--- src/rtl/bcd_serial_adder_pkg.sv ---
// Shared constants, FSM state type and digit legality helper for the
// digit-serial BCD adder.
package bcd_pkg;

    localparam int unsigned BCD_W   = 4;
    localparam int unsigned BCD_MAX = 9;
    localparam int unsigned ADJ     = 6;

    typedef enum logic [1:0] {
        IDLE = 2'd0,
        ADD  = 2'd1,
        DONE = 2'd2
    } state_e;

    // Codes 1010..1111 are not decimal digits.
    function automatic logic is_illegal_digit(input logic [BCD_W-1:0] d);
        return d[3] & (d[2] | d[1]);
    endfunction

endpackage

--- src/rtl/bcd_serial_adder_if.sv ---
// Request/result bundle for bcd_serial_adder; master issues operations,
// slave (the adder) returns results.
interface bcd_serial_adder_if #(
    parameter int unsigned DIGITS = 4
);
    logic                  start;
    logic                  sub;
    logic [4*DIGITS-1:0]   a;
    logic [4*DIGITS-1:0]   b;
    logic                  busy;
    logic                  done;
    logic [4*DIGITS-1:0]   sum;
    logic                  c_out;
    logic                  out_of_range;

    modport master (
        output start, sub, a, b,
        input  busy, done, sum, c_out, out_of_range
    );

    modport slave (
        input  start, sub, a, b,
        output busy, done, sum, c_out, out_of_range
    );
endinterface

--- src/rtl/bcd_digit_add.sv ---
// Single-digit BCD add with optional nines-complement of b (for
// ten's-complement subtraction) and +6 decimal adjust.
module bcd_digit_add
    import bcd_pkg::*;
(
    input  logic [BCD_W-1:0] a,
    input  logic [BCD_W-1:0] b,
    input  logic             cin,
    input  logic             sub,
    output logic [BCD_W-1:0] s,
    output logic             cout
);

    logic [BCD_W-1:0] b_eff;
    logic [BCD_W:0]   raw;
    logic [BCD_W:0]   adj;

    always_comb begin
        b_eff = sub ? (BCD_W'(BCD_MAX) - b) : b;
        raw   = {1'b0, a} + {1'b0, b_eff} + {{BCD_W{1'b0}}, cin};
        adj   = raw + (BCD_W+1)'(ADJ);
        if (raw > (BCD_W+1)'(BCD_MAX)) begin
            s    = adj[BCD_W-1:0];
            cout = 1'b1;
        end else begin
            s    = raw[BCD_W-1:0];
            cout = 1'b0;
        end
    end

endmodule

--- src/rtl/bcd_serial_adder.sv ---
// Digit-serial N-digit BCD adder/subtractor: one digit per clock, LSD first,
// with a registered decimal carry and start/busy/done framing.
module bcd_serial_adder
    import bcd_pkg::*;
#(
    parameter int unsigned DIGITS = 4
) (
    input logic              clk,
    input logic              reset,
    bcd_serial_adder_if.slave bus
);

    localparam int unsigned W    = BCD_W * DIGITS;
    localparam int unsigned IdxW = (DIGITS > 1) ? $clog2(DIGITS) : 1;

    state_e            state_q, state_d;
    logic [IdxW-1:0]   idx_q, idx_d;
    logic              carry_q, carry_d;
    logic              sub_q, sub_d;
    logic              cout_q, cout_d;
    logic              oor_q, oor_d;
    logic [W-1:0]      a_q, a_d;
    logic [W-1:0]      b_q, b_d;
    logic [W-1:0]      sum_q, sum_d;

    logic [BCD_W-1:0]  a_dig, b_dig, s_dig;
    logic              dig_cout;
    logic              any_illegal;
    logic              accept;

    // Operand check is done on the values being latched so an illegal request
    // reaches DONE one cycle after start.
    always_comb begin
        any_illegal = 1'b0;
        a_dig       = '0;
        b_dig       = '0;
        for (int i = 0; i < DIGITS; i++) begin
            any_illegal = any_illegal
                        | is_illegal_digit(bus.a[i*BCD_W +: BCD_W])
                        | is_illegal_digit(bus.b[i*BCD_W +: BCD_W]);
            if (idx_q == IdxW'(i)) begin
                a_dig = a_q[i*BCD_W +: BCD_W];
                b_dig = b_q[i*BCD_W +: BCD_W];
            end
        end
    end

    bcd_digit_add u_digit (
        .a    (a_dig),
        .b    (b_dig),
        .cin  (carry_q),
        .sub  (sub_q),
        .s    (s_dig),
        .cout (dig_cout)
    );

    assign accept = bus.start && (state_q != ADD);

    always_comb begin
        state_d = state_q;
        idx_d   = idx_q;
        carry_d = carry_q;
        sub_d   = sub_q;
        cout_d  = cout_q;
        oor_d   = oor_q;
        a_d     = a_q;
        b_d     = b_q;
        sum_d   = sum_q;

        if (accept) begin
            a_d    = bus.a;
            b_d    = bus.b;
            sub_d  = bus.sub;
            sum_d  = '0;
            idx_d  = '0;
            cout_d = 1'b0;
            if (any_illegal) begin
                state_d = DONE;
                oor_d   = 1'b1;
                carry_d = 1'b0;
            end else begin
                state_d = ADD;
                oor_d   = 1'b0;
                carry_d = bus.sub;
            end
        end else begin
            case (state_q)
                ADD: begin
                    for (int i = 0; i < DIGITS; i++) begin
                        if (idx_q == IdxW'(i)) sum_d[i*BCD_W +: BCD_W] = s_dig;
                    end
                    carry_d = dig_cout;
                    if (idx_q == IdxW'(DIGITS - 1)) begin
                        cout_d  = dig_cout;
                        idx_d   = '0;
                        state_d = DONE;
                    end else begin
                        idx_d = idx_q + IdxW'(1);
                    end
                end
                DONE:    state_d = IDLE;
                default: state_d = IDLE;
            endcase
        end
    end

    always_ff @(posedge clk or posedge reset) begin
        if (reset) begin
            state_q <= IDLE;
            idx_q   <= '0;
            carry_q <= 1'b0;
            sub_q   <= 1'b0;
            cout_q  <= 1'b0;
            oor_q   <= 1'b0;
            a_q     <= '0;
            b_q     <= '0;
            sum_q   <= '0;
        end else begin
            state_q <= state_d;
            idx_q   <= idx_d;
            carry_q <= carry_d;
            sub_q   <= sub_d;
            cout_q  <= cout_d;
            oor_q   <= oor_d;
            a_q     <= a_d;
            b_q     <= b_d;
            sum_q   <= sum_d;
        end
    end

    assign bus.busy         = (state_q == ADD);
    assign bus.done         = (state_q == DONE);
    assign bus.sum          = sum_q;
    assign bus.c_out        = cout_q;
    assign bus.out_of_range = oor_q;

endmodule

--- src/flat_wrapper.sv ---
// flat-port wrapper written by rule: the top's interface ports become plain ports
module bcd_serial_adder_flat import bcd_pkg::*;
#(
    parameter int unsigned DIGITS = 4
)
  (clk, reset, bus_start, bus_sub, bus_a, bus_b, bus_busy, bus_done, bus_sum, bus_c_out, bus_out_of_range);
  bcd_serial_adder_if #(.DIGITS(DIGITS)) bus_i ();
  input logic clk;
  input logic reset;
  input wire logic [$bits(bus_i.start)-1:0] bus_start;
  input wire logic [$bits(bus_i.sub)-1:0] bus_sub;
  input wire logic [$bits(bus_i.a)-1:0] bus_a;
  input wire logic [$bits(bus_i.b)-1:0] bus_b;
  output wire logic [$bits(bus_i.busy)-1:0] bus_busy;
  output wire logic [$bits(bus_i.done)-1:0] bus_done;
  output wire logic [$bits(bus_i.sum)-1:0] bus_sum;
  output wire logic [$bits(bus_i.c_out)-1:0] bus_c_out;
  output wire logic [$bits(bus_i.out_of_range)-1:0] bus_out_of_range;
  assign bus_i.start = bus_start;
  assign bus_i.sub = bus_sub;
  assign bus_i.a = bus_a;
  assign bus_i.b = bus_b;
  assign bus_busy = bus_i.busy;
  assign bus_done = bus_i.done;
  assign bus_sum = bus_i.sum;
  assign bus_c_out = bus_i.c_out;
  assign bus_out_of_range = bus_i.out_of_range;
  bcd_serial_adder #(.DIGITS(DIGITS)) u_core (.clk(clk), .reset(reset), .bus(bus_i));
endmodule
--- config.mk ---
export PLATFORM = ihp-sg13g2
export DESIGN_NAME = bcd_serial_adder_flat
export DESIGN_NICKNAME = d
export VERILOG_FILES = /design/src/rtl/bcd_serial_adder_pkg.sv /design/src/rtl/bcd_serial_adder_if.sv /design/src/rtl/bcd_digit_add.sv /design/src/rtl/bcd_serial_adder.sv /design/src/flat_wrapper.sv
export SDC_FILE = /design/constraint.sdc
export NUM_CORES = 1
export LEC_CHECK = 0
export BUFFER_PORTS_ARGS = -buffer_cell sg13g2_buf_2
export CAP_MARGIN = 20
export CORE_MARGIN = 20
export CORE_UTILIZATION = 55
export CTS_BUF_LIST = sg13g2_buf_2 sg13g2_buf_4 sg13g2_buf_8
export CTS_CLUSTER_SIZE = 5
export DETAILED_ROUTE_END_ITERATION = 10
export PLACE_DENSITY = 0.87
export SLEW_MARGIN = 5
export SYNTH_ARGS = -nofsm -noshare
export SYNTH_HDL_FRONTEND = slang
export SYNTH_SLANG_ARGS = --single-unit
--- constraint.sdc ---
create_clock -name clk -period 2.03 [get_ports clk]
set_clock_uncertainty 0.15 [all_clocks]
set_input_delay 0.3045 -clock clk [delete_from_list [all_inputs] [get_ports clk]]
set_output_delay 0.3045 -clock clk [all_outputs]
set_load 0.02 [all_outputs]
; Yosys cells after proc, flatten, opt, wreduce, memory -nomap -nowiden
; Cells that the tools add are included.
[totals]
reg_bits = 56
latch_bits = 0
ramBits = 0
rom_bits = 0
inputBits = 36
output_inout_bits = 20
mem_count = 0
[op_classes]
addsub = 5
multipliers = 0
div = 0
order_cmp = 1
n_eq_ne = 7
shift = 0
muxes = 31
n_bitwise = 23
n_reduce_logical = 11
[op_table]
columns = op, count
row1 = $mux 4, 14
row2 = $mux 16, 2
row3 = $or 1x1->1, 15
row4 = $mux 2, 7
row5 = $reduce_bool 2->1, 5
row6 = $and 1x1->1, 8
row7 = $mux 1, 8
row8 = $reduce_and 2->1, 4
row9 = $eq 2x2->1 const B, 3
row10 = $add 4x4->5, 1
row11 = $add 5x1->5, 1
row12 = $gt 5x4->1 const B, 1
row13 = $add 4x3->4 const B, 1
row14 = $eq 2x1->1 const B, 2
row15 = $sub 4x4->4 const A, 1
row16 = $ne 3x1->1 const B, 1
row17 = $add 2x1->2 const B, 1
row18 = $logic_not 2->1, 1
row19 = $ne 2x1->1 const B, 1
row20 = $logic_and 1x1->1, 1

; Longest topological paths before layout
; Gate-level depths: netlist of the first run.
[depth]
ltp_word = 14
depth_mapped = 10
ltp_nobuf = 8

; Modules after synthesis
; Synthesis of the first run repeated with hierarchy kept, for this count alone.
[unflattened]
hier_cells = 273
area_unflattened_um2 = 5448.5
[by_module_without_submodules]
columns = mod, instances, cells_per_inst, area_per_inst_um2
row1 = bcd_serial_adder, 1, 192, 4626.7
row2 = bcd_digit_add, 1, 81, 821.8

; Least setup slack after synthesis of the first run
; No wires, ideal clock.
[synth_timing]
path_kind = register to register
start = reg u_core.idx_q[0]
end = reg u_core.sum_q[11] (netlist: u_core.bus.sum[11])
arrival_time_ns = 1.479
required_time_ns = 1.758
slack_ns = 0.279
path_stages_with_launch = 10
period_less_slack_ns = 1.751
cell_sequence = dfrbpq_1 buf_16 mux4_1 xnor2_1 a221oi_1 o21ai_1 a21o_1 a22oi_1 a22oi_1 mux2_1
[synth_via]
elab_chain_cells = 14
[synth_lines]
columns = item, line
row1 = from (decl), bcd_serial_adder.sv:17  ; logic [IdxW-1:0] idx_q, idx_d;
row2 = from (signal assigned), bcd_serial_adder.sv:120  ; idx_q <= idx_d;
row3 = $logic_not 2->1, bcd_serial_adder.sv:41  ; if (idx_q == IdxW'(i)) begin
row4 = $mux 4 (4 in a row), bcd_serial_adder.sv:41
row5 = $sub 4x4->4, bcd_digit_add.sv:19  ; b_eff = sub ? (BCD_W'(BCD_MAX) - b) : b;
row6 = $mux 4, bcd_digit_add.sv:19
row7 = $add 4x4->5, bcd_digit_add.sv:20  ; raw = {1'b0, a} + {1'b0, b_eff} + {{BCD_W{1'b0}}, cin};
row8 = $add 5x1->5, bcd_digit_add.sv:20
row9 = $add 4x3->4 / $gt 5x4->1 (equally long branches), "bcd_digit_add.sv:21, bcd_digit_add.sv:22"
row10 = $mux 4, bcd_digit_add.sv:22  ; if (raw > (BCD_W+1)'(BCD_MAX)) begin
row11 = $mux 4, bcd_serial_adder.sv:90  ; if (idx_q == IdxW'(i)) sum_d[i*BCD_W +: BCD_W] = s_dig;
row12 = $mux 16, bcd_serial_adder.sv:87  ; case (state_q)
row13 = $mux 16, bcd_serial_adder.sv:70  ; if (accept) begin
row14 = to (signal assigned), bcd_serial_adder.sv:127  ; sum_q <= sum_d;
row15 = to (decl), bcd_serial_adder.sv:24  ; logic [W-1:0] sum_q, sum_d;
; Parallel ways exist; a longest one is shown, timed or not. The select of a mux whose other input is x is not followed.
; A chain may end at the register's enable or synchronous reset.

; Final worst setup path of the first run
; Same ends and word-level chain as after synthesis.

==> results of run 1 <==
## per-stage QoR
step / instance area [um^2] / hold WS, ns / std cells
finish: 6050 / 0.109 / 343
global route: 6050 / 0.0887 / 343
CTS: 6010 / 0.0970 / 338
detailed placement: 5880 / 0.136 / 329
global placement: 5880 / 0.129 / 329
floorplan: 5360 / 0.149 / 259
## final cells by class
type                       count  area [um^2]
clock buffer                   9          131
sequential                    56         2750
timing repair buffer          87          749
fill                         431         3250
multi-input combinational    184         2390
inverter                       7         38.1
## state kept, by name (all words and copies together) (netlist names)
signal / count
u_core.state_q: 2
u_core.bus.sum: 16
u_core.bus.out_of_range: 1
u_core.idx_q: 2
u_core.carry_q: 1
u_core.sub_q: 1
u_core.b_q: 16
u_core.bus.c_out: 1
u_core.a_q: 16
## logic make-up after synthesis
| family | count (synthesis) | synth area share, % |
|---|---|---|
| compound gates | 45 | 8.55 |
| mux | 52 | 20.6 |
| flops | 56 | 51.2 |
| simple gates | 80 | 13.4 |
| buf+inv | 19 | 4.33 |
| xor+xnor | 7 | 1.89 |
## what timing repair did
action                                  4_1_cts  5_1_grt
gates resized for setup                       1        2
setup buffers                                 0        5
endpoints found under the setup margin        3       13
pin swaps                                     0        2
## critical path: cells and delay by family, from the launching register on
family	cells	cell delay, ns
muxes	2	0.43
buffers and inverters	2	0.26
and+or+nand+nor	1	0.11
AOI/OAI and AO/OA	5	0.64
DFF	1	0.26
## Yosys cell counts (all sizes together)
master and instances:
and2 8, nor2b 1, or2 3, mux2 44, nand3b 3, nand3 8
nor2 16, a21o 3, nand2b 8, a22oi 7, nor3 7, nor4 1
inv 7, xnor2 5, or4 1, o21ai 27, a221oi 5, dfrbpq 56
xor2 2, nand4 4, nand2 20, mux4 8, buf 12, a21oi 3
## how the worst max path moves through the flow
stage / slack [ns] / cells after the start / startpoint / to
final: 0.07 / 10 / u_core.idx_q[0] / u_core.bus.sum[11]
after floorplan: 0.28 / 9 / u_core.idx_q[0] / u_core.bus.sum[11]
after detailed placement: -0.002 / 8 / u_core.idx_q[0] / u_core.bus.sum[15]
after global routing: 0.002 / 10 / u_core.idx_q[0] / u_core.bus.sum[15]
after CTS: 0.05 / 9 / u_core.idx_q[1] / u_core.bus.sum[11]
after global placement: 0.06 / 8 / u_core.idx_q[0] / u_core.bus.sum[7]
## report_power, final
| part | switching [mW] | total, mW | internal (mW) |
|---|---|---|---|
| combinational | 0.217 | 0.406 | 0.189 |
| sequential | 0.0353 | 1.61 | 1.57 |
| clock | 0.216 | 0.379 | 0.164 |
## layer usage
metal   vias to the layer above  GRT usage, %  part of all wire (%)
Metal1                     1165             -                     -
Metal2                      997          18.2                    55
Metal3                       61          10.6                    42
Metal4                        2             0                   3.4
Metal5                        -             0                  0.18
==> report_table.html, run 1 <==
<table>
<tr><th>Metric</th><th>Value</th></tr>
<tr><th colspan="2">Global route</th></tr>
<tr><td>Wire length of the first global-routing pass</td><td>roughly 15 mm</td></tr>
<tr><td>Via count of the first global-routing pass</td><td>2266</td></tr>
<tr><td>Pin count of the biggest net entering global routing</td><td>9</td></tr>
<tr><td>GRT Overall Usage</td><td>6.95%</td></tr>
<tr><td>Congestion Overflow GR</td><td>0</td></tr>
<tr><td>Number of antenna violations at the first check in global routing</td><td>0</td></tr>
<tr><th colspan="2">Placement</th></tr>
<tr><td>Routability cong.</td><td>between 0.5 and 0.6</td></tr>
<tr><td>HPWL reported at the end of detailed placement</td><td>8.10 mm</td></tr>
<tr><td>Port Buf Inserts</td><td>55</td></tr>
<tr><td>Pre-CTS WS</td><td>-0.00232 ns</td></tr>
<tr><th colspan="2">Synth</th></tr>
<tr><td>Gate Count Post-Synth</td><td>between 200 and 300</td></tr>
<tr><td>Syn Nets</td><td>around 300</td></tr>
<tr><td>Post-synthesis instance area</td><td>0.00536 mm^2</td></tr>
<tr><td>Seq/Total Area, Yosys</td><td>between 50% and 60%</td></tr>
<tr><td>Post-synthesis cell type with the largest combined area</td><td>dfrbpq_1</td></tr>
<tr><td>Yosys Warn Count</td><td>1</td></tr>
<tr><td>Area share of the leading cell type in the synthesized netlist</td><td>between 50 and 60%</td></tr>
<tr><td>Avg Synthesized Cell Area</td><td>around 21 um^2</td></tr>
<tr><td>Number of different library cells in the post-synthesis netlist</td><td>32</td></tr>
<tr><td>Synthesized flop and latch total</td><td>between 50 and 60</td></tr>
<tr><td>Biggest area contributors in the synthesized netlist</td><td>dfrbpq_1 (51%), mux2_1 (14%), mux4_1 (5.7%), o21ai_1 (4.6%), nand2_1 (2.4%)</td></tr>
<tr><th colspan="2">Drt</th></tr>
<tr><td>Mean routed wirelength per cell</td><td>28.7 um</td></tr>
<tr><td>Total routed wire length on the Metal2 layer</td><td>between 5 and 6 mm</td></tr>
<tr><td>Total via count after detailed routing</td><td>around 2200</td></tr>
<tr><td>Metal4 wirelength from detailed routing</td><td>around 340 um</td></tr>
<tr><td>Router iterations before antenna repair</td><td>4</td></tr>
<tr><td>Post-route DRC</td><td>0</td></tr>
<tr><td>Detailed-routed wire length on Metal3</td><td>around 4.1 mm</td></tr>
<tr><td>Post-route antenna net violation count</td><td>0</td></tr>
<tr><td>Via/cell ratio</td><td>about 6.5</td></tr>
<tr><td>Total Wirelength</td><td>9.86 mm</td></tr>
<tr><td>Count of routing violations after the opening detailed-route iteration</td><td>140</td></tr>
<tr><th colspan="2">Worst setup path</th></tr>
<tr><td>CP dominant cell by count</td><td>a22oi_1</td></tr>
<tr><td>Type of element capturing the critical path</td><td>register</td></tr>
<tr><td>Critical-path cell list</td><td>buf_4, mux4_1, nor2_2, a221oi_1, buf_2, o21ai_1, a21o_1, a22oi_1, a22oi_1, mux2_1</td></tr>
<tr><td>CP max stage delay</td><td>0.28 ns</td></tr>
<tr><td>Launch point of the worst reg-to-reg path</td><td>u_core.idx_q[0]</td></tr>
<tr><td>Worst reg-to-reg path cell count</td><td>10</td></tr>
<tr><td>Data arrival time of the worst path</td><td>1.92 ns</td></tr>
<tr><td>Critical path class</td><td>reg2reg</td></tr>
<tr><td>Crit Path Max Fanout</td><td>7</td></tr>
<tr><td>R2R Setup Slk</td><td>0.07 ns</td></tr>
<tr><td>Endpoint of the worst-slack reg-to-reg timing path</td><td>u_core.bus.sum[11]</td></tr>
<tr><td>Critical Path RT</td><td>between 1.5 and 2 ns</td></tr>
<tr><td>Master of the slowest instance on the critical path</td><td>mux4_1</td></tr>
<tr><td>Kind of launch point of the worst setup path</td><td>register</td></tr>
<tr><th colspan="2">Layout</th></tr>
<tr><td>Most common cell after layout, fill and taps aside</td><td>buf_2</td></tr>
<tr><td>Number of antenna cells inserted</td><td>0</td></tr>
<tr><td>Share of layout cells above drive strength 1</td><td>a little under a quarter</td></tr>
<tr><td>Highest-count cells in the layout ignoring fill and taps</td><td>buf_2 (61), dfrbpq_1 (54), mux2_1 (42), o21ai_1 (27), buf_1 (25)</td></tr>
<tr><td>Layout Area Growth over Synthesis</td><td>12.9%</td></tr>
<tr><td>Final core utilization</td><td>65.1%</td></tr>
<tr><td>Number of nets in the layout</td><td>roughly 380</td></tr>
<tr><th colspan="2">Clock tree</th></tr>
<tr><td>Number of hold buffers added after cts</td><td>0</td></tr>
<tr><td>Deepest clock path buffer count</td><td>2</td></tr>
<tr><td>CTS Root Buffer Type</td><td>buf_4</td></tr>
<tr><td>Clock-pin slew of the registers on the worst-case setup and hold paths</td><td>0.05 ns</td></tr>
<tr><td>Number of sinks on the clock net</td><td>56</td></tr>
<tr><td>Clock insertion delay at the later pin of the skew report</td><td>between 0.2 and 0.25 ns</td></tr>
<tr><td>Htree depth</td><td>3</td></tr>
<tr><td>CTS tree</td><td>done</td></tr>
<tr><td>Clock buffers created by TritonCTS</td><td>9</td></tr>
<tr><th colspan="2">STA</th></tr>
<tr><td>Actual slew at the worst max-slew pin</td><td>around 0.40 ns</td></tr>
<tr><td>Final number of max-transition violations</td><td>0</td></tr>
<tr><td>Setup repair after global routing missed its margin</td><td>false</td></tr>
<tr><td>Max-fanout violation count</td><td>0</td></tr>
<tr><td>Fmax</td><td>approximately 510 MHz</td></tr>
<tr><td>Worst setup margin</td><td>just over 0.07 ns</td></tr>
<tr><td>Final worst path period need</td><td>between 1.5 and 2 ns</td></tr>
<tr><td>Slew headroom</td><td>84.1%</td></tr>
<tr><td>Portion of the clock cycle consumed by the worst path in the final layout</td><td>96.5%</td></tr>
<tr><td>Final hold viol count</td><td>0</td></tr>
<tr><td>Aggregate negative setup slack</td><td>0 ns</td></tr>
<tr><td>Setup violators final</td><td>0</td></tr>
<tr><th colspan="2">Min path</th></tr>
<tr><td>Hold-critical path depth</td><td>2</td></tr>
<tr><td>Hold WC Path Type</td><td>in2reg</td></tr>
<tr><td>Destination of the worst hold path</td><td>u_core.a_q[4]</td></tr>
<tr><td>HP Start</td><td>bus_a[4]</td></tr>
<tr><th colspan="2">Die</th></tr>
<tr><td>Die height</td><td>139 um</td></tr>
<tr><td>Die Span X</td><td>roughly 140 um</td></tr>
<tr><td>Effective utilization at floorplan</td><td>approximately 58%</td></tr>
<tr><td>Core area</td><td>about 0.0093 mm^2</td></tr>
<tr><td>Taps Inserted</td><td>0</td></tr>
<tr><td>Cell Rows</td><td>25</td></tr>
<tr><td>Area enclosed by the die boundary</td><td>roughly 0.019 mm^2</td></tr>
<tr><td>Number of ports placed on the die boundary</td><td>56</td></tr>
<tr><th colspan="2">Pwr</th></tr>
<tr><td>Worst IR drop on VDD</td><td>~4700 uV</td></tr>
<tr><td>Leakage power</td><td>243 nW</td></tr>
<tr><td>Areal power density over the cells</td><td>just under 400 mW/mm^2</td></tr>
<tr><td>Total power draw</td><td>between 2 and 2.5 mW</td></tr>
<tr><th colspan="2">Status</th></tr>
<tr><td>Status</td><td>completed</td></tr>
<tr><th colspan="2">Job</th></tr>
<tr><td>Max-capacitance violation count</td><td>0</td></tr>
</table>
Power figures use the tool's default switching activity.
==> run 2: changes to the inputs <==
- ABC_AREA: unset -> 1
- PLACE_DENSITY: 0.87 -> 0.88
==> run 2 against run 1 <==
Effect of this change:
- final area shrank 0.69%
- global-route usage grew 0.26 points
- via count grew 9.2%
- sequential cell count is the same
- sequential share of layout area grew 0.32 points
- clock power grew 1%
- sequential power grew 3%
- maximum frequency shrank 0.99%
- area after synthesis shrank 5.1%
- critical endpoint is now u_core.bus.sum[13]
- largest power group unchanged
==> report_table.html, run 2 <==
<table>
<tr><th>Metric</th><th>Value</th></tr>
<tr><th colspan="2">Die</th></tr>
<tr><td>Die height</td><td>136 um (-1.8%)</td></tr>
<tr><td>Cell Rows</td><td>24 (-4.0%)</td></tr>
<tr><td>Die Span X</td><td>136 um (-1.8%)</td></tr>
<tr><td>Area enclosed by the die boundary</td><td>0.0186 mm^2 (-3.6%)</td></tr>
<tr><td>Taps Inserted</td><td>0 (unchanged)</td></tr>
<tr><td>Number of ports placed on the die boundary</td><td>56 (unchanged)</td></tr>
<tr><td>Core area</td><td>0.00871 mm^2 (-6.3%)</td></tr>
<tr><td>Effective utilization at floorplan</td><td>58.5% (+0.78 points)</td></tr>
<tr><th colspan="2">Global route</th></tr>
<tr><td>GRT Overall Usage</td><td>7.21% (+0.26 points)</td></tr>
<tr><td>Wire length of the first global-routing pass</td><td>14.7 mm (-2.2%)</td></tr>
<tr><td>Via count of the first global-routing pass</td><td>2432 (+7.3%)</td></tr>
<tr><td>Number of antenna violations at the first check in global routing</td><td>0 (unchanged)</td></tr>
<tr><td>Pin count of the biggest net entering global routing</td><td>9 (unchanged)</td></tr>
<tr><td>Congestion Overflow GR</td><td>0 (unchanged)</td></tr>
<tr><th colspan="2">Synth</th></tr>
<tr><td>Seq/Total Area, Yosys</td><td>53.9% (+2.7 points)</td></tr>
<tr><td>Syn Nets</td><td>356 (+21%)</td></tr>
<tr><td>Multiplexer share of the synthesized area</td><td>6.42% (-14 points)</td></tr>
<tr><td>Number of different library cells in the post-synthesis netlist</td><td>26 (-19%)</td></tr>
<tr><td>Post-synthesis cell type with the largest combined area</td><td>dfrbpq_1</td></tr>
<tr><td>Post-synthesis share of cell area spent on xor and xnor gates</td><td>1.71% (-0.18 points)</td></tr>
<tr><td>Most used standard cells in the synthesized netlist</td><td>nand2_1 (60), dfrbpq_1 (56), inv_1 (40)</td></tr>
<tr><td>Main combinational cell family by area after synthesis</td><td>simple AND/OR/NAND/NOR gates</td></tr>
<tr><td>Post-synthesis instance area</td><td>0.00509 mm^2 (-5.1%)</td></tr>
<tr><td>Most frequently used cell type in the post-synthesis netlist</td><td>nand2_1</td></tr>
<tr><td>Gate Count Post-Synth</td><td>320 (+24%)</td></tr>
<tr><td>Synthesized flop and latch total</td><td>56 (unchanged)</td></tr>
<tr><td>Avg Synthesized Cell Area</td><td>15.9 um^2 (-23%)</td></tr>
<tr><td>Yosys Warn Count</td><td>1 (unchanged)</td></tr>
<tr><td>Post-synthesis simple-gate area fraction</td><td>20.0% (+6.6 points)</td></tr>
<tr><td>Biggest area contributors in the synthesized netlist</td><td>dfrbpq_1 (54%), nand2_1 (8.6%), mux2_1 (6.4%), o21ai_1 (5.3%), inv_1 (4.3%)</td></tr>
<tr><td>Compound-gate portion of the synthesized area</td><td>11.1% (+2.6 points)</td></tr>
<tr><td>Area share of the leading cell type in the synthesized netlist</td><td>53.9% (+2.7 points)</td></tr>
<tr><td>Top flip-flop cell by instance count after synthesis</td><td>dfrbpq_1</td></tr>
<tr><th colspan="2">Worst setup path</th></tr>
<tr><td>Kind of launch point of the worst setup path</td><td>register</td></tr>
<tr><td>Crit Path Max Fanout</td><td>8 (+1)</td></tr>
<tr><td>Critical Path RT</td><td>1.99 ns (about the same)</td></tr>
<tr><td>CP dominant cell by count</td><td>nand2_2</td></tr>
<tr><td>CP max stage delay</td><td>0.25 ns (-0.03 ns)</td></tr>
<tr><td>Launch point of the worst reg-to-reg path</td><td>u_core.idx_q[1]</td></tr>
<tr><td>Data arrival time of the worst path</td><td>1.93 ns (about the same)</td></tr>
<tr><td>Worst setup startpoint</td><td>u_core.idx_q[1]</td></tr>
<tr><td>Master of the slowest instance on the critical path</td><td>dfrbpq_2</td></tr>
<tr><td>Type of element capturing the critical path</td><td>register</td></tr>
<tr><td>Critical-path cell list</td><td>nor2_2, buf_1, nand2_2, o21ai_1, nor3_2, nand3_1, xnor2_1, xor2_1, inv_1, nand2_2, nand2_2, nand2_2, nand2_2, xnor2_1, nand2_1, o21ai_1</td></tr>
<tr><td>Total buffers and inverters traversed by the critical path</td><td>2 (unchanged)</td></tr>
<tr><td>Crit-path leading delay family</td><td>simple AND/OR/NAND/NOR gates</td></tr>
<tr><td>Critical path class</td><td>reg2reg</td></tr>
<tr><th colspan="2">Placement</th></tr>
<tr><td>Cell count after placement</td><td>389 (+18%)</td></tr>
<tr><td>Pre-CTS WS</td><td>0.0399 ns (+0.0422 ns)</td></tr>
<tr><td>HPWL reported at the end of detailed placement</td><td>7.58 mm (-6.4%)</td></tr>
<tr><td>Port Buf Inserts</td><td>55 (unchanged)</td></tr>
<tr><td>DP Area</td><td>0.00566 mm^2 (-3.7%)</td></tr>
<tr><td>Routability cong.</td><td>0.526 (-2.4%)</td></tr>
<tr><th colspan="2">Layout</th></tr>
<tr><td>Share of layout cells above drive strength 1</td><td>24.3% (+0.43 points)</td></tr>
<tr><td>Number of antenna cells inserted</td><td>0 (unchanged)</td></tr>
<tr><td>Number of nets in the layout</td><td>453 (+19%)</td></tr>
<tr><td>Number of non-filler instances in the completed layout</td><td>415 (+21%)</td></tr>
<tr><td>Most common cell after layout, fill and taps aside</td><td>buf_2</td></tr>
<tr><td>Layout Area Growth over Synthesis</td><td>18.1%</td></tr>
<tr><td>Final core utilization</td><td>69.0% (+3.9 points)</td></tr>
<tr><td>Filler cell count in the final layout</td><td>413 (-4.2%)</td></tr>
<tr><td>Post-route cell area</td><td>0.00601 mm^2 (-0.69%)</td></tr>
<tr><td>Highest-count cells in the layout ignoring fill and taps</td><td>buf_2 (56), dfrbpq_1 (54), nand2_1 (53), inv_1 (39), buf_1 (36)</td></tr>
<tr><th colspan="2">Clock tree</th></tr>
<tr><td>CTS Root Buffer Type</td><td>buf_4</td></tr>
<tr><td>Clock insertion delay at the later pin of the skew report</td><td>0.24 ns (about the same)</td></tr>
<tr><td>CTS tree</td><td>done</td></tr>
<tr><td>Number of sinks on the clock net</td><td>56 (unchanged)</td></tr>
<tr><td>Htree depth</td><td>3 (unchanged)</td></tr>
<tr><td>Number of hold buffers added after cts</td><td>0 (unchanged)</td></tr>
<tr><td>Clock buffers created by TritonCTS</td><td>9 (unchanged)</td></tr>
<tr><td>Deepest clock path buffer count</td><td>2 (unchanged)</td></tr>
<tr><td>Clock-pin slew of the registers on the worst-case setup and hold paths</td><td>0.05 ns (about the same)</td></tr>
<tr><th colspan="2">Pwr</th></tr>
<tr><td>Part of the power in combinational logic</td><td>17.8% (+0.8 points)</td></tr>
<tr><td>Switching part of the total power</td><td>21.2% (+1.7 points)</td></tr>
<tr><td>Clock group share of total power</td><td>15.4% (-0.5 points)</td></tr>
<tr><td>Leakage power</td><td>206 nW (-15%)</td></tr>
<tr><td>Internal</td><td>1.96 mW (+1.7%)</td></tr>
<tr><td>Sequential power share</td><td>66.7% (-0.5 points)</td></tr>
<tr><td>Worst IR drop on VDD</td><td>5800 uV (+23%)</td></tr>
<tr><td>Net load switching power</td><td>527 uW (+13%)</td></tr>
<tr><td>Areal power density over the cells</td><td>413 mW/mm^2 (+4.6%)</td></tr>
<tr><th colspan="2">STA</th></tr>
<tr><td>Final worst path period need</td><td>1.98 ns (+0.0195 ns)</td></tr>
<tr><td>Max-fanout violation count</td><td>0 (unchanged)</td></tr>
<tr><td>Actual slew at the worst max-slew pin</td><td>0.314 ns (-0.0845 ns)</td></tr>
<tr><td>Portion of the clock cycle consumed by the worst path in the final layout</td><td>97.4% (+0.96 points)</td></tr>
<tr><td>Setup repair after global routing missed its margin</td><td>true</td></tr>
<tr><td>Slew headroom</td><td>87.5% (+3.4 points)</td></tr>
<tr><td>Final number of max-transition violations</td><td>0 (unchanged)</td></tr>
<tr><td>Fmax</td><td>506 MHz (-0.99%)</td></tr>
<tr><td>Worst setup margin</td><td>0.0523 ns (-0.0195 ns)</td></tr>
<tr><td>Aggregate negative setup slack</td><td>0 ns (unchanged)</td></tr>
<tr><td>Final hold viol count</td><td>0 (unchanged)</td></tr>
<tr><td>Setup violators final</td><td>0 (unchanged)</td></tr>
<tr><th colspan="2">Drt</th></tr>
<tr><td>Post-route DRC</td><td>0 (unchanged)</td></tr>
<tr><td>Post-route antenna net violation count</td><td>0 (unchanged)</td></tr>
<tr><td>Total via count after detailed routing</td><td>2429 (+9.2%)</td></tr>
<tr><td>Total Wirelength</td><td>9.81 mm (-0.48%)</td></tr>
<tr><td>Mean routed wirelength per cell</td><td>23.6 um (-18%)</td></tr>
<tr><td>Via/cell ratio</td><td>5.85 (-9.8%)</td></tr>
<tr><td>Count of routing violations after the opening detailed-route iteration</td><td>147 (+5.0%)</td></tr>
<tr><td>Router iterations before antenna repair</td><td>4 (unchanged)</td></tr>
<tr><th colspan="2">Status</th></tr>
<tr><td>Status</td><td>completed</td></tr>
<tr><th colspan="2">Min path</th></tr>
<tr><td>Hold WC Path Type</td><td>in2reg</td></tr>
<tr><td>HP Start</td><td>bus_b[0]</td></tr>
<tr><th colspan="2">Job</th></tr>
<tr><td>Max-capacitance violation count</td><td>0 (unchanged)</td></tr>
</table>
-- run 2: worst min-delay path: cells and delay by family --
kind                   cells  cell delay [ns]
AOI/OAI and AO/OA          1             0.04
and+or+nand+nor            1             0.04
buffers and inverters      1             0.06
-- run 2: logic make-up (layout without fill, tap and decap cells) --
family | count (synthesis) | count (layout)
AOI/OAI and AO/OA | 60 | 60
buffers and inverters | 53 | 148
and+or+nand+nor | 127 | 127
xor gates and xnor gates | 6 | 6
DFF | 56 | 56
muxes | 18 | 18
-- run 2: final timing paths --
path / endpoint / slack [ns] / cells past startpoint
setup / recovery: u_core.bus.sum[13] / 0.05 / 16
hold / removal: u_core.b_q[0] / 0.09 / 3
setup reg to reg: u_core.bus.sum[13] / 0.05 / 16
hold reg to reg: u_core.bus.sum[14] / 0.15 / 2
max in group asynchronous: u_core.a_q[9] / 0.95 / 4
min in group asynchronous: u_core.bus.sum[15] / 0.25 / 2
-- run 2: per-layer routing --
| layer | wire (um) | GRT usage [%] |
|---|---|---|
| Metal5 | 0 | 0 |
| Metal4 | 329 | 0 |
| Metal3 | 4510 | 12.5 |
| Metal2 | 4970 | 16.8 |
-- run 2: through the flow --
step | power [mW] | hold slack (ns)
after floorplan | 1.95 | 0.129
after global placement | 2.07 | 0.131
after detailed placement | 2.09 | 0.132
after CTS | 2.46 | 0.0727
after global routing | 2.58 | 0.0744
final | 2.49 | 0.0871
-- run 2: area by class of cell --
type / count / area [um^2] / share of cell area, %
Sequential cell: 56 / 2750 / 45.7
Inverter: 45 / 263 / 4.38
Multi-Input combinational cell: 211 / 2050 / 34.2
Clock buffer: 9 / 131 / 2.17
Timing Repair Buffer: 94 / 816 / 13.6
-- run 2: power groups by stage --
stage,Clock [mW],Sequential (mW),Combinational (mW)
5_1_grt,0.426,1.67,0.486
6_report,0.383,1.66,0.443
4_1_cts,0.388,1.66,0.413
3_3_place_gp,0,1.68,0.398
2_1_floorplan,0,1.69,0.259
3_5_place_dp,0,1.67,0.413
-- run 2: timing repair --
| item | CTS | global route |
|---|---|---|
| endpoints found under the setup margin | 0 | 14 |
| gates resized for setup | 0 | 18 |
| setup buffers | 0 | 17 |
==> run 3: changes to the inputs <==
- SETUP_SLACK_MARGIN: unset -> 0.4
==> run 3 against run 2 <==
Effect of this change:
- total power up 4.0%
- maximum frequency fell by 1.4%
- combinational power rose by 22%
- count of clock-buffer cells in the layout unchanged
- largest power group unchanged
==> report_table.html, run 3 (same netlist as run 2, synthesis figures left out) <==
<table>
<tr><th>Metric</th><th>Value</th></tr>
<tr><th colspan="2">Die</th></tr>
<tr><td>Effective utilization at floorplan</td><td>58.5% (unchanged)</td></tr>
<tr><td>Taps Inserted</td><td>0 (unchanged)</td></tr>
<tr><td>Core area</td><td>0.00871 mm^2 (unchanged)</td></tr>
<tr><td>Die Span X</td><td>136 um (unchanged)</td></tr>
<tr><td>Number of ports placed on the die boundary</td><td>56 (unchanged)</td></tr>
<tr><td>Area enclosed by the die boundary</td><td>0.0186 mm^2 (unchanged)</td></tr>
<tr><td>Die height</td><td>136 um (unchanged)</td></tr>
<tr><td>Cell Rows</td><td>24 (unchanged)</td></tr>
<tr><th colspan="2">Global route</th></tr>
<tr><td>GRT Overall Usage</td><td>7.60% (+0.39 points)</td></tr>
<tr><td>Number of antenna violations at the first check in global routing</td><td>0 (unchanged)</td></tr>
<tr><td>Congestion Overflow GR</td><td>0 (unchanged)</td></tr>
<tr><td>Wire length of the first global-routing pass</td><td>15.5 mm (+5.2%)</td></tr>
<tr><td>Pin count of the biggest net entering global routing</td><td>9 (unchanged)</td></tr>
<tr><td>Via count of the first global-routing pass</td><td>2485 (+2.2%)</td></tr>
<tr><th colspan="2">STA</th></tr>
<tr><td>Aggregate negative setup slack</td><td>0 ns (unchanged)</td></tr>
<tr><td>Slew headroom</td><td>90.4% (+2.9 points)</td></tr>
<tr><td>Min Hold Slack</td><td>0.0899 ns (+0.00279 ns)</td></tr>
<tr><td>Max-fanout violation count</td><td>0 (unchanged)</td></tr>
<tr><td>Fmax</td><td>498 MHz (-1.4%)</td></tr>
<tr><td>Worst setup margin</td><td>0.0233 ns (-0.0290 ns)</td></tr>
<tr><td>Portion of the clock cycle consumed by the worst path in the final layout</td><td>98.9% (+1.4 points)</td></tr>
<tr><td>Setup violators final</td><td>0 (unchanged)</td></tr>
<tr><td>Final hold viol count</td><td>0 (unchanged)</td></tr>
<tr><td>Final number of max-transition violations</td><td>0 (unchanged)</td></tr>
<tr><td>Setup repair after global routing missed its margin</td><td>true</td></tr>
<tr><td>Actual slew at the worst max-slew pin</td><td>0.241 ns (-0.0732 ns)</td></tr>
<tr><td>Final worst path period need</td><td>2.01 ns (+0.0290 ns)</td></tr>
<tr><th colspan="2">Min path</th></tr>
<tr><td>Hold WC Path Type</td><td>in2reg</td></tr>
<tr><td>HP Start</td><td>bus_a[8]</td></tr>
<tr><td>Hold-critical path depth</td><td>3 (unchanged)</td></tr>
<tr><td>Destination of the worst hold path</td><td>u_core.a_q[8]</td></tr>
<tr><th colspan="2">Drt</th></tr>
<tr><td>Post-route DRC</td><td>0 (unchanged)</td></tr>
<tr><td>Detailed-routed wire length on Metal3</td><td>4.43 mm (-1.9%)</td></tr>
<tr><td>Metal4 wirelength from detailed routing</td><td>459 um (+40%)</td></tr>
<tr><td>Post-route antenna net violation count</td><td>0 (unchanged)</td></tr>
<tr><td>Via/cell ratio</td><td>5.76 (-1.5%)</td></tr>
<tr><td>Total Wirelength</td><td>10.2 mm (+4.3%)</td></tr>
<tr><td>Mean routed wirelength per cell</td><td>23.3 um (-1.4%)</td></tr>
<tr><td>Count of routing violations after the opening detailed-route iteration</td><td>176 (+20%)</td></tr>
<tr><td>Router iterations before antenna repair</td><td>4 (unchanged)</td></tr>
<tr><td>Total via count after detailed routing</td><td>2530 (+4.2%)</td></tr>
<tr><td>Total routed wire length on the Metal2 layer</td><td>5.35 mm (+7.6%)</td></tr>
<tr><th colspan="2">Worst setup path</th></tr>
<tr><td>Master of the slowest instance on the critical path</td><td>dfrbpq_2</td></tr>
<tr><td>Worst reg-to-reg path cell count</td><td>16 (unchanged)</td></tr>
<tr><td>R2R Setup Slk</td><td>0.02 ns (-0.03 ns)</td></tr>
<tr><td>CP dominant cell by count</td><td>nand2_2</td></tr>
<tr><td>Critical path class</td><td>reg2reg</td></tr>
<tr><td>Type of element capturing the critical path</td><td>register</td></tr>
<tr><td>Endpoint of the worst-slack reg-to-reg timing path</td><td>u_core.bus.sum[13]</td></tr>
<tr><td>Data arrival time of the worst path</td><td>1.95 ns (+0.02 ns)</td></tr>
<tr><td>CP max stage delay</td><td>0.26 ns (about the same)</td></tr>
<tr><td>Critical Path RT</td><td>1.98 ns (about the same)</td></tr>
<tr><td>Launch point of the worst reg-to-reg path</td><td>u_core.idx_q[0]</td></tr>
<tr><td>Crit Path Max Fanout</td><td>7 (-1)</td></tr>
<tr><td>Kind of launch point of the worst setup path</td><td>register</td></tr>
<tr><td>Critical-path cell list</td><td>nor2_2, buf_1, nand2_1, o21ai_1, nor3_2, nand3_1, xnor2_1, xor2_1, nand3_1, nand2_2, nand2_2, nand2_2, xnor2_1, buf_2, nand2_2, o21ai_1</td></tr>
<tr><th colspan="2">Pwr</th></tr>
<tr><td>Switching part of the total power</td><td>22.3% (+1.1 points)</td></tr>
<tr><td>Worst IR drop on VDD</td><td>4180 uV (-28%)</td></tr>
<tr><td>Total power draw</td><td>2.59 mW (+4.0%)</td></tr>
<tr><td>Sequential power share</td><td>64.2% (-2.5 points)</td></tr>
<tr><td>Part of the power in combinational logic</td><td>20.9% (+3.1 points)</td></tr>
<tr><td>Leakage power</td><td>190 nW (-7.9%)</td></tr>
<tr><td>Areal power density over the cells</td><td>413 mW/mm^2 (-0.17%)</td></tr>
<tr><td>Net load switching power</td><td>575 uW (+9.2%)</td></tr>
<tr><td>Clock group share of total power</td><td>14.9% (-0.5 points)</td></tr>
<tr><td>Internal</td><td>2.01 mW (+2.6%)</td></tr>
<tr><th colspan="2">Placement</th></tr>
<tr><td>HPWL reported at the end of detailed placement</td><td>7.49 mm (-1.2%)</td></tr>
<tr><td>Pre-CTS WS</td><td>-0.00251 ns (-0.0424 ns)</td></tr>
<tr><td>Port Buf Inserts</td><td>55 (unchanged)</td></tr>
<tr><td>Cell count after placement</td><td>388 (-0.26%)</td></tr>
<tr><td>Routability cong.</td><td>0.524 (-0.27%)</td></tr>
<tr><td>DP Area</td><td>0.00568 mm^2 (+0.26%)</td></tr>
<tr><th colspan="2">Layout</th></tr>
<tr><td>Highest-count cells in the layout ignoring fill and taps</td><td>buf_2 (66), dfrbpq_1 (54), buf_1 (52), nand2_1 (40), inv_1 (38)</td></tr>
<tr><td>Final core utilization</td><td>71.9% (+2.9 points)</td></tr>
<tr><td>Filler cell count in the final layout</td><td>409 (-0.97%)</td></tr>
<tr><td>Layout Area Growth over Synthesis</td><td>23.0%</td></tr>
<tr><td>Share of layout cells above drive strength 1</td><td>30.3% (+6.0 points)</td></tr>
<tr><td>Number of antenna cells inserted</td><td>0 (unchanged)</td></tr>
<tr><td>Area used by sequential logic in the layout</td><td>0.00275 mm^2 (unchanged)</td></tr>
<tr><td>Post-route cell area</td><td>0.00626 mm^2 (+4.2%)</td></tr>
<tr><td>Most common cell after layout, fill and taps aside</td><td>buf_2</td></tr>
<tr><td>Number of non-filler instances in the completed layout</td><td>439 (+5.8%)</td></tr>
<tr><td>Area of combinational cells with multiple inputs</td><td>0.00214 mm^2 (+4.4%)</td></tr>
<tr><td>Number of nets in the layout</td><td>477 (+5.3%)</td></tr>
<tr><th colspan="2">Clock tree</th></tr>
<tr><td>Clock-pin slew of the registers on the worst-case setup and hold paths</td><td>0.05 ns (about the same)</td></tr>
<tr><td>Htree depth</td><td>3 (unchanged)</td></tr>
<tr><td>Clock insertion delay at the later pin of the skew report</td><td>0.23 ns (about the same)</td></tr>
<tr><td>Deepest clock path buffer count</td><td>2 (unchanged)</td></tr>
<tr><td>Clock buffers created by TritonCTS</td><td>9 (unchanged)</td></tr>
<tr><td>CTS tree</td><td>done</td></tr>
<tr><td>CTS Root Buffer Type</td><td>buf_4</td></tr>
<tr><td>Number of sinks on the clock net</td><td>56 (unchanged)</td></tr>
<tr><th colspan="2">Status</th></tr>
<tr><td>Status</td><td>completed</td></tr>
<tr><th colspan="2">Job</th></tr>
<tr><td>Max-capacitance violation count</td><td>0 (unchanged)</td></tr>
</table>
## run 3: changes by cell type in the layout (fill, tap and decap cells not counted), moves of 10 or more
cell / delta
buf_1: +16
buf_2: +10
nand2_1: -13
nand2_2: +13
## run 3: what timing repair did
item	4_1_cts	5_1_grt
hold endpoints to repair	0	0
setup buffers	26	16
pin swaps	13	13
endpoints found under the setup margin	14	29
resized for setup	9	32
hold buffers	0	0
## run 3: cell type report
| type | count | share of cell area [%] |
|---|---|---|
| multi-input combinational | 211 | 34.2 |
| inverter | 45 | 4.23 |
| timing repair buffer | 118 | 15.6 |
| sequential | 56 | 43.9 |
| clock buffer | 9 | 2.09 |
## run 3: power groups by stage
stage	sequential (mW)	combinational, mW	clock, mW
floorplan	1.69	0.264	0
global placement	1.67	0.402	0
detailed placement	1.68	0.419	0
CTS	1.66	0.480	0.398
global route	1.67	0.587	0.432
finish	1.66	0.540	0.386
## run 3: worst max path at each step
stage,startpoint,end,depth (start not counted)
after floorplan,u_core.idx_q[0],u_core.bus.sum[13],21
after global placement,u_core.idx_q[0],u_core.bus.sum[9],14
after detailed placement,u_core.idx_q[0],u_core.bus.sum[9],14
after CTS,u_core.idx_q[0],u_core.bus.sum[1],19
after global routing,u_core.idx_q[0],u_core.bus.sum[2],18
final,u_core.idx_q[0],u_core.bus.sum[13],16
## run 3: worst max-delay path, delay by kind of cell, from the launching register on
family / cells / cell delay, ns
AND/OR/NAND/NOR: 9 / 0.70
AO/OA/AOI/OAI: 2 / 0.11
flip-flops: 1 / 0.26
XOR/XNOR: 3 / 0.45
buffers and inverters: 2 / 0.21
## run 3: routing by layer
layer | GRT usage [%] | part of all wire [%] | up-vias
Metal3 | 11.6 | 43 | 70
Metal5 | 0 | 0 | -
Metal2 | 19.7 | 52 | 1148
Metal4 | 0 | 4.5 | 0
Metal1 | - | - | 1312
